File: src/rtl/cpu_multicycle.sv
// Multicycle MIPS-subset core: one shared memory port for fetch and data, one FSM stepping each instruction.
// state     | meaning
// FETCH     | request instruction at PC, latch IR and PC+4 on ack
// DECODE    | read rs/rt into A/B, trap illegal encodings to HALT
// EXECUTE   | ALU op into ALUOut, resolve branches/jumps/syscall
// MEM       | load/store at ALUOut, wait for ack
// WRITEBACK | write destination register
// HALT      | stopped until reset
module cpu_multicycle #(
  parameter logic [31:0] RESET_PC = 32'h0000_0000,
  parameter int          ADDR_W   = 32
) (
  input  logic              clk,
  input  logic              reset,
  output logic              mem_req,
  output logic              mem_we,
  output logic [ADDR_W-1:0] mem_addr,
  output logic [31:0]       mem_wdata,
  input  logic [31:0]       mem_rdata,
  input  logic              mem_ack,
  output logic [31:0]       pc_out,
  output logic              retired,
  output logic              halted
);

  typedef enum logic [2:0] {FETCH, DECODE, EXECUTE, MEM, WRITEBACK, HALT} state_t;

  state_t      state;
  logic [31:0] pc, ir, a, b, alu_out, mdr;
  logic [31:0] rf [32];

  logic [5:0]  opcode, funct;
  logic [4:0]  rs, rt, rd, waddr;
  logic [31:0] sext, zext, br_off, jump_tgt, alu_res, wdata, byte_addr;
  logic        is_r;
  logic        op_add, op_sub, op_slt, op_jr, op_sys;
  logic        op_addi, op_xori, op_lw, op_sw, op_bne, op_j, op_jal, legal;

  assign opcode   = ir[31:26];
  assign funct    = ir[5:0];
  assign rs       = ir[25:21];
  assign rt       = ir[20:16];
  assign rd       = ir[15:11];
  assign sext     = {{16{ir[15]}}, ir[15:0]};
  assign zext     = {16'h0000, ir[15:0]};
  assign br_off   = {sext[29:0], 2'b00};
  assign jump_tgt = {pc[31:28], ir[25:0], 2'b00};

  assign is_r    = (opcode == 6'h00);
  assign op_add  = is_r && (funct == 6'h20);
  assign op_sub  = is_r && (funct == 6'h22);
  assign op_slt  = is_r && (funct == 6'h2A);
  assign op_jr   = is_r && (funct == 6'h08);
  assign op_sys  = is_r && (funct == 6'h0C);
  assign op_addi = (opcode == 6'h08);
  assign op_xori = (opcode == 6'h0E);
  assign op_lw   = (opcode == 6'h23);
  assign op_sw   = (opcode == 6'h2B);
  assign op_bne  = (opcode == 6'h05);
  assign op_j    = (opcode == 6'h02);
  assign op_jal  = (opcode == 6'h03);
  assign legal   = op_add | op_sub | op_slt | op_jr | op_sys | op_addi | op_xori
                 | op_lw | op_sw | op_bne | op_j | op_jal;

  // Default result is the already-incremented PC, which is the JAL link value.
  always_comb begin
    alu_res = pc;
    if (op_add)                         alu_res = a + b;
    else if (op_sub)                    alu_res = a - b;
    else if (op_slt)                    alu_res = {31'd0, $signed(a) < $signed(b)};
    else if (op_addi || op_lw || op_sw) alu_res = a + sext;
    else if (op_xori)                   alu_res = a ^ zext;
  end

  assign waddr = is_r ? rd : (op_jal ? 5'd31 : rt);
  assign wdata = op_lw ? mdr : alu_out;

  // Bus outputs are decoded from registered state; reset gating keeps the bus idle during reset.
  assign byte_addr = (state == MEM) ? alu_out : pc;
  assign mem_req   = !reset && (state == FETCH || state == MEM);
  assign mem_we    = mem_req && (state == MEM) && op_sw;
  assign mem_addr  = byte_addr[ADDR_W-1:0];
  assign mem_wdata = b;
  assign pc_out    = pc;
  assign halted    = !reset && (state == HALT);
  assign retired   = !reset && ((state == EXECUTE && (op_bne || op_j || op_jr || op_sys))
                              || (state == MEM && op_sw && mem_ack)
                              || (state == WRITEBACK));

  always_ff @(posedge clk) begin
    if (reset) begin
      state   <= FETCH;
      pc      <= RESET_PC;
      ir      <= '0;
      a       <= '0;
      b       <= '0;
      alu_out <= '0;
      mdr     <= '0;
      for (int i = 0; i < 32; i++) rf[i] <= '0;
    end else begin
      case (state)
        FETCH: if (mem_ack) begin
          ir    <= mem_rdata;
          pc    <= pc + 32'd4;
          state <= DECODE;
        end
        DECODE: begin
          a     <= rf[rs];
          b     <= rf[rt];
          state <= legal ? EXECUTE : HALT;
        end
        EXECUTE: begin
          alu_out <= alu_res;
          if (op_bne) begin
            if (a != b) pc <= pc + br_off;
            state <= FETCH;
          end else if (op_j || op_jal) begin
            pc    <= jump_tgt;
            state <= op_jal ? WRITEBACK : FETCH;
          end else if (op_jr) begin
            pc    <= a;
            state <= FETCH;
          end else if (op_sys) begin
            state <= HALT;
          end else if (op_lw || op_sw) begin
            state <= MEM;
          end else begin
            state <= WRITEBACK;
          end
        end
        MEM: if (mem_ack) begin
          if (op_sw) begin
            state <= FETCH;
          end else begin
            mdr   <= mem_rdata;
            state <= WRITEBACK;
          end
        end
        WRITEBACK: begin
          if (waddr != 5'd0) rf[waddr] <= wdata;
          state <= FETCH;
        end
        HALT:    state <= HALT;
        default: state <= FETCH;
      endcase
    end
  end

endmodule

File: config.mk
export PLATFORM = asap7
export DESIGN_NAME = cpu_multicycle
export DESIGN_NICKNAME = d
export VERILOG_FILES = /design/src/rtl/cpu_multicycle.sv
export SDC_FILE = /design/constraint.sdc
export NUM_CORES = 2
export LEC_CHECK = 0
export BUFFER_PORTS_ARGS = -buffer_cell BUFx4_ASAP7_75t_R
export CORE_ASPECT_RATIO = 1.25
export CORE_MARGIN = 1.5
export CORE_UTILIZATION = 70
export CORNER = TC
export CTS_BUF_LIST = BUFx8_ASAP7_75t_R
export DETAILED_ROUTE_END_ITERATION = 10
export PLACE_DENSITY = 0.87
export SYNTH_ARGS = -nofsm -noshare
export SYNTH_HDL_FRONTEND = slang
export SYNTH_SLANG_ARGS = --single-unit
export TNS_END_PERCENT = 10
File: constraint.sdc
# times in ps, capacitances in fF
create_clock -name clk -period 1180 [get_ports clk]
set_input_delay 118 -clock clk [delete_from_list [all_inputs] [get_ports clk]]
set_output_delay 118 -clock clk [all_outputs]
set_load 1 [all_outputs]
# --- After elaboration in Yosys (flattened, before gate mapping) ---
# Memory sizes are Yosys's and may differ from the RTL's. A register that Yosys moved wholly into a read port is not among the register bits.
# Index checks and enable logic that the tools add are counted.
op_classes:
  n_bitwise: 13
  muxes: 35
  order_cmp: 1
  eq_ne: 24
  n_reduce_logical: 34
  addsub: 5
ops:
  columns: ["cell", "count"]
  rows:
  - ["32-bit 2-to-1 mux", 13]
  - ["32-bit adder", 3]
  - ["32-bit one-hot mux with 2 select lines", 1]
  - ["32-bit by 3-bit adder with 32-bit output, second input constant", 1]
  - ["32-bit < comparator", 1]
  - ["32-bit != test", 1]
  - ["32-bit OR reduction", 1]
  - ["32-bit subtractor", 1]
  - ["32-bit by 16-bit XOR with 32-bit output", 1]
  - ["6-bit equality test, second input constant", 5]
  - ["3-bit 2-to-1 mux", 10]
  - ["6-bit by 4-bit equality test with 1-bit output, second input constant", 4]
  - ["5-bit 2-to-1 mux", 3]
  - ["3-bit one-hot mux with 5 select lines", 1]
  - ["1-bit logical AND", 13]
  - ["6-bit by 2-bit equality test with 1-bit output, second input constant", 2]
  - ["1-bit bitwise OR", 11]
  - ["1-bit logical OR", 10]
  - ["1-bit 2-to-1 mux", 7]
  - ["3-bit by 2-bit equality test with 1-bit output, second input constant", 2]
  - ["3-bit equality test, second input constant", 2]
  - ["6-bit by 3-bit equality test with 1-bit output, second input constant", 1]
  - ["6-bit zero test", 1]
  - ["3-bit != test, second input constant", 2]
  - ["other kinds (13)", 15]
totals:
  reg_bits: 131
  mem_count: 1
  wordCells: 119
  input_bits: 35
  mem_bits_rw: 1024
mem_list:
  columns: ["memory", "depth", "word_bits", "rd", "rd_clocked_by_memory_dff", "wr", "line_no", "source"]
  rows:
  - ["rf", 32, 32, 2, 2, 32, "30", "logic [31:0] rf [32];"]

# --- Longest topological paths before layout ---
depth:
  depth_word: 15
  mapped_depth: 17
  depth_no_buf: 16

# --- Worst setup path after synthesis ---
# No wires, ideal clock.
synth_timing:
  kind: "reg2reg"
  start: "reg pc[4] (netlist: pc_out[4])"
  end: "reg pc[31] (netlist: pc_out[31])"
  setup_slack_ps: 638.3
  stages_incl_launch_ff: 13
  synth_period_minus_slack_ps: 541.7
  setup_time_ps: 6.8
  arrival_ps: 535.0
  t_required_ps: 1173.2
  cell_sequence: "DFFHQNx1 -> BUFx6f -> OR4x1 -> OR3x1 -> OR4x2 -> OR3x1 -> OR4x1 -> OR4x1 -> OR3x1 -> OR3x1 -> OA21x2 -> AO21x1 -> OA211x2"
synth_via:
  elab_chain_cells: 4
synth_lines:
  columns: ["element", "line_no", "source"]
  rows:
  - ["from (decl)", "29", "logic [31:0] pc, ir, a, b, alu_out, mdr;"]
  - ["from (signal assigned)", "104", "pc <= pc + 32'd4;"]
  - ["from (signal assigned)", "115", "if (a != b) pc <= pc + br_off;"]
  - ["from (signal assigned)", "118", "pc <= jump_tgt;"]
  - ["32-bit adder", "115", null]
  - ["32-bit 2-to-1 mux", "115", null]
  - ["32-bit 2-to-1 mux", "114", "if (op_bne) begin"]
  - ["32-bit one-hot mux with 2 select lines (*)", "101", "case (state)"]
# Every way passes the cells marked *; elsewhere a longest branch is shown, timed or not. The select of a mux whose other input is x is not followed.
# A chain may end at the register's enable or synchronous reset.

==> tab_implementation.tex <==
\begin{tabular}{lr}
\hline
Metric & Value \\
\hline
\multicolumn{2}{l}{\textbf{Layout}} \\
Share of post-route cells with drive strength above 1 & 27.8\% \\
Antenna diode instance count & 0 \\
Commonest non-fill, non-tap cell in the layout & OR3x1 \\
Final Util & 70.4\% \\
Count of filler cells inserted in the layout & 8,163 \\
Most frequent cells in the layout & 1,475 x OR3x1, 1,177 x DFFHQNx1, 1,162 x OA211x2 \\
Number of nets in the layout & 8,978 \\
Post-route standard cell area excluding fillers & 1140 sq um \\
Growth of design area from synthesis to finish & -0.239\% \\
\multicolumn{2}{l}{\textbf{Drt}} \\
Vias per cell & 9.91 \\
Iteration-0 DRC Markers & 3,056 \\
DR DRC count & 0 \\
DR pass1 iterations & 5 \\
Final ANT Viol Nets & 0 \\
Average routed wire per standard cell & 3.60 microns \\
Detailed Route WL & 34,100 microns \\
Via count of the routed design & 93,600 \\
\multicolumn{2}{l}{\textbf{Clock network}} \\
Skew-Pair Late Insertion Delay & 115 ps \\
Post-cts gate resize count & 0 \\
Number of hold buffers added after CTS & 0 \\
Cell at the root of the clock tree & BUFx8 \\
Number of buffers on the longest clock path & 3 \\
Post-CTS setup buffer count & 0 \\
Number of H-tree levels & 4 \\
Number of clock sinks seen by CTS & 1,187 \\
CTS tree & done \\
Total CTS buffers & 140 \\
CTS clk-pin slew, worst paths & 17 ps \\
\multicolumn{2}{l}{\textbf{Timing}} \\
Max transition margin & -23.3\% \\
Final critical-path share of the clock period & 68.0\% \\
Setup\_tns & 0 ps \\
Setup repair after global routing missed its margin & false \\
Final critical-path required period & 802 ps \\
Final number of max-transition violations & 201 \\
Number of hold violations in the final report & 0 \\
Slew at the pin closest to its max-slew limit & 394 ps \\
Max frequency & 1250 MHz \\
Count of endpoints failing setup in the final report & 0 \\
Clock Skew & 9.12 ps \\
\multicolumn{2}{l}{\textbf{Die}} \\
Starting density of the core & 70.5\% \\
Die Area & 1880 sq um \\
Die height & 48.1 microns \\
Count of pins on the block boundary & 135 \\
Width of the chip & 39.1 microns \\
Core ar. & 1610 sq um \\
Cell Rows & 166 \\
\multicolumn{2}{l}{\textbf{Flow run}} \\
Max cap viols & 0 \\
\multicolumn{2}{l}{\textbf{Worst setup path}} \\
CP Data Arrival Time & 892 ps \\
Worst-path maximum fanout & 38 \\
Setup slack on the worst flop-to-flop path & 378 ps \\
Required @ worst endpoint & 1270 ps \\
Terminus of the critical flop-to-flop path & rf[8][30] \\
Crit Reg-Reg Startpoint & ir[29] \\
Critical Path Sink Type & flip-flop \\
Worst Reg2Reg Path Length in Cells & 9 \\
Worst Setup SP & ir[29] \\
Startpoint Class & flip-flop \\
Crit path capture & rf[8][30] \\
Critical Setup Path Class & reg -> reg \\
\multicolumn{2}{l}{\textbf{Logic synthesis}} \\
Share of the synthesized area in compound gates (AO/OA/AOI/OAI) & 32.3\% \\
Main combinational cell family by area after synthesis & compound AO/OA/AOI/OAI gates \\
Simple-gate area share of the yosys netlist & 24.6\% \\
Adder-cell share of the synthesized area & 0.793\% \\
Number of different library cells in the post-synthesis netlist & 44 \\
Net count of the mapped netlist & 9,632 \\
Synth warn & 1 \\
Count of state elements after synthesis & 1,187 \\
Syn Inst Count & 9,592 \\
Fraction of the yosys area taken by sequential cells & 30.4\% \\
XOR/XNOR share of the synthesized area & 2.56\% \\
Synth Area per Inst & 0.119 sq um \\
Cell Area, Synth & 1140 sq um \\
\multicolumn{2}{l}{\textbf{Min path}} \\
Min-Delay Path Class & in -> reg \\
\multicolumn{2}{l}{\textbf{Placed design}} \\
GPL Wtd Cong & 0.649 \\
Total cell area at the placement stage & 1100 sq um \\
Input/output buffers & 134 \\
Sum of net half-perimeters after detailed placement & 20,800 microns \\
\multicolumn{2}{l}{\textbf{Global routing}} \\
Total global routing overflow & 0 \\
Wire length of the first global-routing pass & 48,300 microns \\
Number of global-route vias before repair & 81,400 \\
Pin count of the biggest net entering global routing & 156 \\
GR Util All Layers & 20.7\% \\
\multicolumn{2}{l}{\textbf{Power and ir drop}} \\
Pwr per Cell Area & 3060 nW/um\^{}2 \\
Leakage power & 1110 nW \\
IR drop worst, VDD & 0.00168 V \\
\multicolumn{2}{l}{\textbf{Run status}} \\
Outcome & finished, violations left \\
Violated checks & max-slew violations \\
\hline
\end{tabular}
worst min path at each step:
stage                     startpoint          to  slack (ps)  cells after the start
final                          reset   pc_out[3]          43                      2
after floorplan            rf[10][0]   rf[10][0]          61                      2
after detailed placement  rf[27][16]  rf[27][16]          62                      2
after global placement    rf[15][11]  rf[15][11]          62                      2
after global routing           reset   pc_out[3]          36                      2
after CTS                      reset   pc_out[3]          33                      2
registers in the layout (all words and copies together) (netlist names):
signal     cells
mem_wdata     32
a             32
alu_out       32
pc_out        32
rf           992
mdr           32
state          3
ir            32
through the flow:
step | instances | power, mW | hold WS [ps] | worst slack, ps
after floorplan | 9592 | 2.36 | 61.3 | 638
after global placement | 9208 | 2.51 | 62.5 | 420
after detailed placement | 9209 | 2.52 | 62.5 | 411
after CTS | 9448 | 3.43 | 32.7 | 403
after global routing | 9451 | 3.52 | 36.2 | 373
final | 9451 | 3.48 | 43.4 | 378
worst max-delay path, stage by stage (launching register included):
cell,delay (ps)
DFFHQNx1,166
AND5x1,154
NAND2x1,73
OA21x2,62
NAND2x1,21
AND4x1,55
AND3x1,62
NAND2x1,72
BUFx3,67
OAI21x1,22
report_power, final:
group          total [mW]  switching, mW  internal [mW]
clock               0.953          0.448          0.506
combinational        1.21          0.646          0.567
sequential           1.31         0.0802           1.23
synthesized netlist by cell type:
| cell | number | share of area [%] |
|---|---|---|
| AND2x2 | 242 | 1.9 |
| AND3x1 | 150 | 1.2 |
| AND4x1 | 22 | 0.20 |
| AND5x1 | 12 | 0.12 |
| AO211x2 | 2 | 0.041 |
| AO21x1 | 649 | 5.0 |
| AO221x1 | 39 | 0.50 |
| AO222x2 | 5 | 0.077 |
| AO22x1 | 8 | 0.092 |
| AO31x2 | 2 | 0.041 |
| AO32x1 | 15 | 0.15 |
| AO33x2 | 1 | 0.013 |
| AOI211x1 | 12 | 0.18 |
| AOI21x1 | 38 | 0.39 |
| AOI221x1 | 8 | 0.14 |
| AOI22x1 | 5 | 0.064 |
| BUFx2 | 1060 | 6.8 |
| BUFx3 | 4 | 0.031 |
| BUFx4 | 1 | 0.0090 |
| BUFx5 | 1 | 0.010 |
| BUFx6f | 1 | 0.013 |
| DFFHQNx1 | 1187 | 30 |
| FAx1 | 5 | 0.090 |
| INVx1 | 636 | 2.4 |
| MAJx2 | 61 | 0.70 |
| NAND2x1 | 970 | 7.5 |
| NAND3x1 | 3 | 0.042 |
| NOR2x1 | 133 | 1.0 |
| NOR3x1 | 2 | 0.028 |
| OA211x2 | 1162 | 12 |
| OA21x2 | 179 | 1.6 |
| OA221x2 | 2 | 0.041 |
| OA222x2 | 5 | 0.077 |
| OA22x2 | 20 | 0.26 |
| OA31x2 | 8 | 0.15 |
| OAI21x1 | 1032 | 11 |
| OAI22x1 | 81 | 1.0 |
| OR2x2 | 127 | 0.98 |
| OR3x1 | 1475 | 11 |
| OR4x1 | 32 | 0.29 |
| OR4x2 | 1 | 0.010 |
| OR5x1 | 12 | 0.12 |
| XNOR2x2 | 118 | 1.7 |
| XOR2x2 | 64 | 0.90 |
cell type report:
cell class,instances,area (sq um),area share [%]
multi-input cells,6702,687,60.5
flip-flops and latches,1187,346,30.5
clock buffers,173,30.3,2.67
repair buffers,271,28.5,2.51
inverters,636,28.1,2.48
well taps,416,12.1,1.07
clock inverters,66,3.34,0.294
layer usage:
layer / vias to the layer above / track usage, % / wire, microns
M7: - / 0.387 / 86
M6: 24 / 0.0721 / 82
M5: 73 / 7.78 / 2040
M4: 1454 / 8.44 / 6670
M3: 10300 / 42.7 / 16600
M2: 49300 / 41.9 / 8570
M1: 32500 / - / -
logic make-up (layout without fill, tap and decap cells):
kind of cell,Yosys count,in the layout
AO/OA/AOI/OAI,3273,3273
XOR/XNOR,182,182
adder cells (fa/ha/maj),66,66
buffers and inverters,1703,1146
flip-flops,1187,1187
AND/OR/NAND/NOR,3181,3181
Power figures use the tool's default switching activity.
